### src/rtl/dcache_controller_if.sv
// CPU-side and memory-side signal bundle of the data cache controller.
// The controller connects through the slave modport; the CPU/memory side uses master.
interface dcache_controller_if #(
    parameter int ADDRESS_WIDTH = 10,
    parameter int BLOCK_SIZE    = 128,
    parameter int WORD_WIDTH    = 32
) ();
    logic [ADDRESS_WIDTH-1:0] i_CpuAddress;
    logic [WORD_WIDTH-1:0]    i_CpuWriteData;
    logic                     i_CpuRead;
    logic                     i_CpuWrite;
    logic [WORD_WIDTH-1:0]    o_CpuReadData;
    logic                     o_CpuStall;
    logic                     o_MemReadEnable;
    logic                     o_MemWriteEnable;
    logic [ADDRESS_WIDTH-1:0] o_MemAddressCpu;
    logic [ADDRESS_WIDTH-1:0] o_MemAddressCache;
    logic [BLOCK_SIZE-1:0]    o_MemDataToMem;
    logic [BLOCK_SIZE-1:0]    i_MemDataToCache;
    logic                     i_MemReady;
    logic [15:0]              o_HitCount;
    logic [15:0]              o_MissCount;

    modport slave (
        input  i_CpuAddress, i_CpuWriteData, i_CpuRead, i_CpuWrite,
        input  i_MemDataToCache, i_MemReady,
        output o_CpuReadData, o_CpuStall,
        output o_MemReadEnable, o_MemWriteEnable,
        output o_MemAddressCpu, o_MemAddressCache, o_MemDataToMem,
        output o_HitCount, o_MissCount
    );

    modport master (
        output i_CpuAddress, i_CpuWriteData, i_CpuRead, i_CpuWrite,
        output i_MemDataToCache, i_MemReady,
        input  o_CpuReadData, o_CpuStall,
        input  o_MemReadEnable, o_MemWriteEnable,
        input  o_MemAddressCpu, o_MemAddressCache, o_MemDataToMem,
        input  o_HitCount, o_MissCount
    );
endinterface

### src/rtl/dcache_controller.sv
// Direct-mapped, write-back, write-allocate data cache controller with
// single-cycle hits and a level-enable/ready block memory interface.
module dcache_controller #(
    parameter int ADDRESS_WIDTH = 10,
    parameter int BLOCK_SIZE    = 128,
    parameter int WORD_WIDTH    = 32,
    parameter int NUM_LINES     = 16
) (
    input  logic                 i_clk,
    input  logic                 i_reset,
    dcache_controller_if.slave   bus
);
    // state     | meaning
    // S_IDLE    | serving hits; a miss is detected and latched here
    // S_WRBACK  | dirty victim block being written to memory
    // S_ALLOC   | requested block being refilled from memory
    localparam logic [1:0] S_IDLE   = 2'd0;
    localparam logic [1:0] S_WRBACK = 2'd1;
    localparam logic [1:0] S_ALLOC  = 2'd2;

    localparam int WORDS    = BLOCK_SIZE / WORD_WIDTH;
    localparam int OFFSET_W = $clog2(WORDS);
    localparam int INDEX_W  = $clog2(NUM_LINES);
    localparam int TAG_W    = ADDRESS_WIDTH - OFFSET_W - INDEX_W;

    logic [1:0]                          state;
    logic [NUM_LINES-1:0]                valid;
    logic [NUM_LINES-1:0]                dirty;
    logic [TAG_W-1:0]                    tag_mem  [NUM_LINES];
    logic [WORDS-1:0][WORD_WIDTH-1:0]    data_mem [NUM_LINES];
    logic [ADDRESS_WIDTH-1:0]            req_addr;
    logic [ADDRESS_WIDTH-1:0]            wb_addr;
    logic [BLOCK_SIZE-1:0]               wb_data;
    logic [15:0]                         hit_cnt;
    logic [15:0]                         miss_cnt;

    logic [OFFSET_W-1:0] cpu_off;
    logic [INDEX_W-1:0]  cpu_idx;
    logic [TAG_W-1:0]    cpu_tag;
    logic [INDEX_W-1:0]  req_idx;
    logic [TAG_W-1:0]    req_tag;
    logic                request;
    logic                hit;
    logic                in_idle;
    logic                fill_en;
    logic                store_en;

    assign cpu_off  = bus.i_CpuAddress[OFFSET_W-1:0];
    assign cpu_idx  = bus.i_CpuAddress[OFFSET_W +: INDEX_W];
    assign cpu_tag  = bus.i_CpuAddress[ADDRESS_WIDTH-1 -: TAG_W];
    assign req_idx  = req_addr[OFFSET_W +: INDEX_W];
    assign req_tag  = req_addr[ADDRESS_WIDTH-1 -: TAG_W];

    assign request  = bus.i_CpuRead | bus.i_CpuWrite;
    assign hit      = valid[cpu_idx] && (tag_mem[cpu_idx] == cpu_tag);
    assign in_idle  = (state == S_IDLE);
    assign fill_en  = (state == S_ALLOC) && bus.i_MemReady;
    assign store_en = in_idle && bus.i_CpuWrite && hit;

    assign bus.o_CpuStall        = !in_idle || (request && !hit);
    assign bus.o_CpuReadData     = (in_idle && hit && bus.i_CpuRead && !bus.i_CpuWrite)
                                   ? data_mem[cpu_idx][cpu_off] : '0;
    assign bus.o_MemWriteEnable  = (state == S_WRBACK);
    assign bus.o_MemReadEnable   = (state == S_ALLOC);
    assign bus.o_MemAddressCpu   = req_addr;
    assign bus.o_MemAddressCache = wb_addr;
    assign bus.o_MemDataToMem    = wb_data;
    assign bus.o_HitCount        = hit_cnt;
    assign bus.o_MissCount       = miss_cnt;

    // Tag and data storage carry no reset; valid bits alone define contents.
    always_ff @(posedge i_clk) begin
        if (!i_reset) begin
            if (fill_en) begin
                tag_mem[req_idx]  <= req_tag;
                data_mem[req_idx] <= bus.i_MemDataToCache;
            end else if (store_en) begin
                data_mem[cpu_idx][cpu_off] <= bus.i_CpuWriteData;
            end
        end
    end

    always_ff @(posedge i_clk) begin
        if (i_reset) begin
            state    <= S_IDLE;
            valid    <= '0;
            dirty    <= '0;
            req_addr <= '0;
            wb_addr  <= '0;
            wb_data  <= '0;
            hit_cnt  <= '0;
            miss_cnt <= '0;
        end else begin
            case (state)
                S_IDLE: begin
                    if (request && hit) begin
                        if (hit_cnt != 16'hFFFF) hit_cnt <= hit_cnt + 16'd1;
                        if (bus.i_CpuWrite) dirty[cpu_idx] <= 1'b1;
                    end else if (request) begin
                        if (miss_cnt != 16'hFFFF) miss_cnt <= miss_cnt + 16'd1;
                        req_addr <= {cpu_tag, cpu_idx, {OFFSET_W{1'b0}}};
                        if (valid[cpu_idx] && dirty[cpu_idx]) begin
                            wb_addr <= {tag_mem[cpu_idx], cpu_idx, {OFFSET_W{1'b0}}};
                            wb_data <= data_mem[cpu_idx];
                            state   <= S_WRBACK;
                        end else begin
                            state   <= S_ALLOC;
                        end
                    end
                end
                S_WRBACK: begin
                    if (bus.i_MemReady) begin
                        dirty[req_idx] <= 1'b0;
                        state          <= S_ALLOC;
                    end
                end
                S_ALLOC: begin
                    if (bus.i_MemReady) begin
                        valid[req_idx] <= 1'b1;
                        dirty[req_idx] <= 1'b0;
                        state          <= S_IDLE;
                    end
                end
                default: state <= S_IDLE;
            endcase
        end
    end
endmodule

### src/flat_wrapper.sv
// flat-port wrapper written by rule: the top's interface ports become plain ports
module dcache_controller_flat 
#(
    parameter int ADDRESS_WIDTH = 10,
    parameter int BLOCK_SIZE    = 128,
    parameter int WORD_WIDTH    = 32,
    parameter int NUM_LINES     = 16
)
  (i_clk, i_reset, bus_i_CpuAddress, bus_i_CpuWriteData, bus_i_CpuRead, bus_i_CpuWrite, bus_i_MemDataToCache, bus_i_MemReady, bus_o_CpuReadData, bus_o_CpuStall, bus_o_MemReadEnable, bus_o_MemWriteEnable, bus_o_MemAddressCpu, bus_o_MemAddressCache, bus_o_MemDataToMem, bus_o_HitCount, bus_o_MissCount);
  dcache_controller_if #(.ADDRESS_WIDTH(ADDRESS_WIDTH), .BLOCK_SIZE(BLOCK_SIZE), .WORD_WIDTH(WORD_WIDTH)) bus_i ();
  input  logic i_clk;
  input  logic i_reset;
  input wire logic [$bits(bus_i.i_CpuAddress)-1:0] bus_i_CpuAddress;
  input wire logic [$bits(bus_i.i_CpuWriteData)-1:0] bus_i_CpuWriteData;
  input wire logic [$bits(bus_i.i_CpuRead)-1:0] bus_i_CpuRead;
  input wire logic [$bits(bus_i.i_CpuWrite)-1:0] bus_i_CpuWrite;
  input wire logic [$bits(bus_i.i_MemDataToCache)-1:0] bus_i_MemDataToCache;
  input wire logic [$bits(bus_i.i_MemReady)-1:0] bus_i_MemReady;
  output wire logic [$bits(bus_i.o_CpuReadData)-1:0] bus_o_CpuReadData;
  output wire logic [$bits(bus_i.o_CpuStall)-1:0] bus_o_CpuStall;
  output wire logic [$bits(bus_i.o_MemReadEnable)-1:0] bus_o_MemReadEnable;
  output wire logic [$bits(bus_i.o_MemWriteEnable)-1:0] bus_o_MemWriteEnable;
  output wire logic [$bits(bus_i.o_MemAddressCpu)-1:0] bus_o_MemAddressCpu;
  output wire logic [$bits(bus_i.o_MemAddressCache)-1:0] bus_o_MemAddressCache;
  output wire logic [$bits(bus_i.o_MemDataToMem)-1:0] bus_o_MemDataToMem;
  output wire logic [$bits(bus_i.o_HitCount)-1:0] bus_o_HitCount;
  output wire logic [$bits(bus_i.o_MissCount)-1:0] bus_o_MissCount;
  assign bus_i.i_CpuAddress = bus_i_CpuAddress;
  assign bus_i.i_CpuWriteData = bus_i_CpuWriteData;
  assign bus_i.i_CpuRead = bus_i_CpuRead;
  assign bus_i.i_CpuWrite = bus_i_CpuWrite;
  assign bus_i.i_MemDataToCache = bus_i_MemDataToCache;
  assign bus_i.i_MemReady = bus_i_MemReady;
  assign bus_o_CpuReadData = bus_i.o_CpuReadData;
  assign bus_o_CpuStall = bus_i.o_CpuStall;
  assign bus_o_MemReadEnable = bus_i.o_MemReadEnable;
  assign bus_o_MemWriteEnable = bus_i.o_MemWriteEnable;
  assign bus_o_MemAddressCpu = bus_i.o_MemAddressCpu;
  assign bus_o_MemAddressCache = bus_i.o_MemAddressCache;
  assign bus_o_MemDataToMem = bus_i.o_MemDataToMem;
  assign bus_o_HitCount = bus_i.o_HitCount;
  assign bus_o_MissCount = bus_i.o_MissCount;
  dcache_controller #(.ADDRESS_WIDTH(ADDRESS_WIDTH), .BLOCK_SIZE(BLOCK_SIZE), .WORD_WIDTH(WORD_WIDTH), .NUM_LINES(NUM_LINES)) u_core (.i_clk(i_clk), .i_reset(i_reset), .bus(bus_i));
endmodule
### config.mk
export PLATFORM = ihp-sg13g2
export DESIGN_NAME = dcache_controller_flat
export DESIGN_NICKNAME = d
export VERILOG_FILES = /design/src/rtl/dcache_controller_if.sv /design/src/rtl/dcache_controller.sv /design/src/flat_wrapper.sv
export SDC_FILE = /design/constraint.sdc
export NUM_CORES = 2
export LEC_CHECK = 0
export ABC_AREA = 1
export BUFFER_PORTS_ARGS = -buffer_cell sg13g2_buf_2
export CORE_ASPECT_RATIO = 1.5
export CORE_MARGIN = 20
export CORE_UTILIZATION = 45
export DETAILED_ROUTE_END_ITERATION = 7
export GPL_ROUTABILITY_DRIVEN = 1
export HOLD_SLACK_MARGIN = 0.03
export PLACE_DENSITY = 0.72
export SYNTH_ARGS = -nofsm -noshare
export SYNTH_HDL_FRONTEND = slang
export SYNTH_SLANG_ARGS = --single-unit
### constraint.sdc
create_clock -name i_clk -period 5.3 [get_ports i_clk]
set_input_delay 0.53 -clock i_clk [delete_from_list [all_inputs] [get_ports i_clk]]
set_output_delay 0.53 -clock i_clk [all_outputs]
set_load 0.05 [all_outputs]
==> flow_summary.toml <==
[global_routing]
grt_max_degree = 9
grtUsageTotal_pct = 14.3
grt_overflow = 0
grt_pass1_wl_microns = 917000
grt_pass1_vias = 104000
antenna_found_initial = 14

[logic_synthesis]
synthTopCellsByCount = "nand2_2 (2974), dfrbpq_1 (2322), nand3_1 (2148)"
ys.warnings.count = 1
ys_seq_area_share_pct = 49.2
synth_top_area_share_pct = 49.2
synth_top_cell_by_area = "dfrbpq_1"
avgSynthCellArea_sq_um = 17.4
synth_most_common_cell = "nand2_2"
syn_area_sq_um = 231000
yosys_register_bits = 2322
syn_inst = 13300
yosys_most_used_dff = "dfrbpq_1"
synth_cell_types = 35
synth_area_leaders = "dfrbpq_1 (49%), nand2_2 (14%), nand3_1 (8.4%)"

[route]
drt_first_pass_iters = 5
ant_nets = 0
drc = 0
via_per_inst = 6.43
vias = 109000
wl_microns = 659000
drt_iter0_drc = 10800
wire_per_inst_microns = 38.8

[hold_path]
holdCritPathClass = "in2reg"
min_from = "i_reset"

[timing]
final-hold-violation-count = 0
setup_tns_ns = 0
fin_skew_ns = 0.0264
final_max_slew_viol_count = 0
slew_headroom_pct = 36.1
period_minus_slack_ns = 4.85
rsz0062_at_grt = "no"
fin_crit_sh_pct = 91.5
fmax_mhz = 206
drv_fanout = 0
worst_slew_pin_slew_ns = 1.60
setup_viol = 0

[critical_path]
rr_worst_depth = 16
critPathLaunchType = "primary input"
crit_slowest_cell = "nor4_1"
r2r_setup_slack_ns = 1.45
startpoint = "bus_i_CpuAddress[3]"
path_depth = 18
crit_path_cell_trace = "buf_2 -> buf_1 -> nor2_2 -> buf_1 -> buf_1 -> buf_2 -> buf_2 -> buf_1 -> buf_1 -> buf_1 -> a22oi_1 -> a21oi_1 -> nor4_1 -> buf_1 -> nor2_1 -> nor2_1 -> a21oi_1 -> buf_2"
crit_type = "in2out"
r2r-start = "u_core.state[0]$_SDFFE_PP0P_"
cpPeakStageDelay_ns = 0.64
r2r-end = "u_core.data_mem[2][9]$_DFFE_PP_"
crit_family = "buffers and inverters"
cp_num_buf_inv = 11
crit_path_end = "bus_o_CpuReadData[2]"
critPathArrivalTime_ns = 4.32
crit_top_cell = "buf_1"
endpoint_kind = "output pin"
worst-path-max-fanout = 8
crit_required_ns = 4.77

[cells_and_area]
seq_area_sq_um = 114000
synthToLayoutAreaGrowth_pct = 11.5
layout.nets = 17100
multiInputGateArea_sq_um = 88300
drive_gt1_share_pct = 24.0
filler_cell_count = 29100

[clock_network]
cts_tree = "built"
clockBufferDepth = 4
cts_root_buffer = "buf_16"
clock_latency_ns = 0.47
post-cts-setup-buffers = 0
numCtsBuffers = 364
path_clk_slew_ns = 0.02
cts_resized = 0
postCtsHoldBufs = 0
cts.htree.levels = 6
cts.sinks = 2322

[die]
start_util_pct = 45.3
rows = 231
coreArea_sq_um = 511000
tapcell.inserted = 0
die-height_microns = 918
io_pins = 390
die_area_sq_um = 574000
die_x_microns = 625

[power_and_ir_drop]
finalPower_mw = 48.5
power_density_nw_per_um2 = 188
p_leak_nw = 17300
vdd_ir_drop_max_uv = 7460

[job]
drv_cap = 0

[placement]
gp_congestion = 0.571
dp.final_hpwl_microns = 515000
io_buffers = 385

[status]
status = "finished, final reports clean"
==> through the flow <==
| step | setup slack, ns | hold slack (ns) | instances | util (%) | instance area [sq um] |
|---|---|---|---|---|---|
| after floorplan | 2.61 | 0.265 | 15600 | - | 248000 |
| after global placement | 0.508 | 0.275 | 16600 | 47.0 | 240000 |
| after detailed placement | 0.503 | 0.279 | 16600 | 47.0 | 240000 |
| after CTS | 0.499 | 0.0737 | 17000 | 50.5 | 258000 |
| after global routing | 0.316 | 0.0770 | 17000 | 50.5 | 258000 |
| final | 0.448 | 0.277 | 17000 | 50.5 | 258000 |
==> registers in the layout, indices dropped and copies added (netlist names), 16 cells and up <==
register                   count
u_core.bus.o_HitCount         16
u_core.bus.o_MissCount        16
u_core.bus.o_MemDataToMem    128
u_core.tag_mem                64
u_core.data_mem             2048
u_core.valid                  16
u_core.dirty                  16
==> where the power goes <==
group	switching (mW)	internal, mW
Combinational	2.75	1.43
Sequential	0.973	26.9
Clock	5.71	10.8
==> how the worst min path moves through the flow <==
stage / to / slack [ns] / depth (start not counted)
after floorplan: u_core.data_mem[2][11]$_DFFE_PP_ / 0.26 / 2
after global placement: u_core.data_mem[2][30]$_DFFE_PP_ / 0.27 / 2
after detailed placement: u_core.data_mem[15][77]$_DFFE_PP_ / 0.28 / 2
after CTS: u_core.bus.o_MissCount[6]$_SDFFE_PP0P_ / 0.07 / 2
after global routing: u_core.bus.o_MissCount[11]$_SDFFE_PP0P_ / 0.08 / 2
final: u_core.bus.o_MissCount[6]$_SDFFE_PP0P_ / 0.28 / 2
==> routing by layer <==
metal / vias to the layer above / global-route usage (%) / share of wire (%) / wire length [microns]
Metal5: - / 0.295 / 0.79 / 5210
Metal1: 51700 / - / - / -
Metal4: 216 / 1.97 / 9.8 / 64500
Metal2: 51200 / 32.7 / 45 / 295000
Metal3: 6166 / 23.1 / 45 / 294000
==> placed cells by master (no fill, tap or decap), types with 227 or more instances in the layout <==
cell and instances:
a21oi_1 708, a22oi_1 1073, buf_1 1835, buf_16 393, buf_2 573, dfrbpq_1 2322
inv_1 248, nand2_1 1399, nand2_2 2974, nand3_1 2148, nor2_1 227, o21ai_1 392
tiehi 2322
==> final cells by class <==
| cell class | instances | share of cell area, % |
|---|---|---|
| Sequential cell | 2322 | 44.1 |
| Multi-Input combinational cell | 9209 | 34.2 |
| Timing Repair Buffer | 2469 | 7.59 |
| Clock buffer | 395 | 6.93 |
| Tie cell | 2326 | 6.54 |
| Inverter | 260 | 0.583 |
| Antenna cell | 6 | 0.0127 |
==> worst reg2reg max path, stage by stage, from the launching register on <==
cell	delay [ns]
dfrbpq_1	0.22
nor2_1	0.06
buf_1	0.16
inv_1	0.09
nor3_1	0.30
nand3_1	0.28
buf_2	0.25
buf_1	0.26
nand2_1	0.09
nand2_2	0.12
nor2_2	0.15
buf_1	0.19
buf_1	0.27
nand3_1	0.86
buf_1	0.31
nand2_1	0.06
nand2_1	0.06
==> kinds of logic (layout without fill, tap and decap cells) <==
| logic type | Yosys count | count (layout) | share of synthesized area (%) |
|---|---|---|---|
| AO/OA/AOI/OAI | 2175 | 2175 | 9.36 |
| XOR/XNOR | 1 | 1 | 0.00628 |
| buffers and inverters | 1745 | 3124 | 12.6 |
| flip-flops | 2322 | 2322 | 49.2 |
| other | 2 | 2332 | 0.00628 |
| AND/OR/NAND/NOR | 7033 | 7033 | 28.8 |
Note: power is estimated with default switching activity, not from simulation.
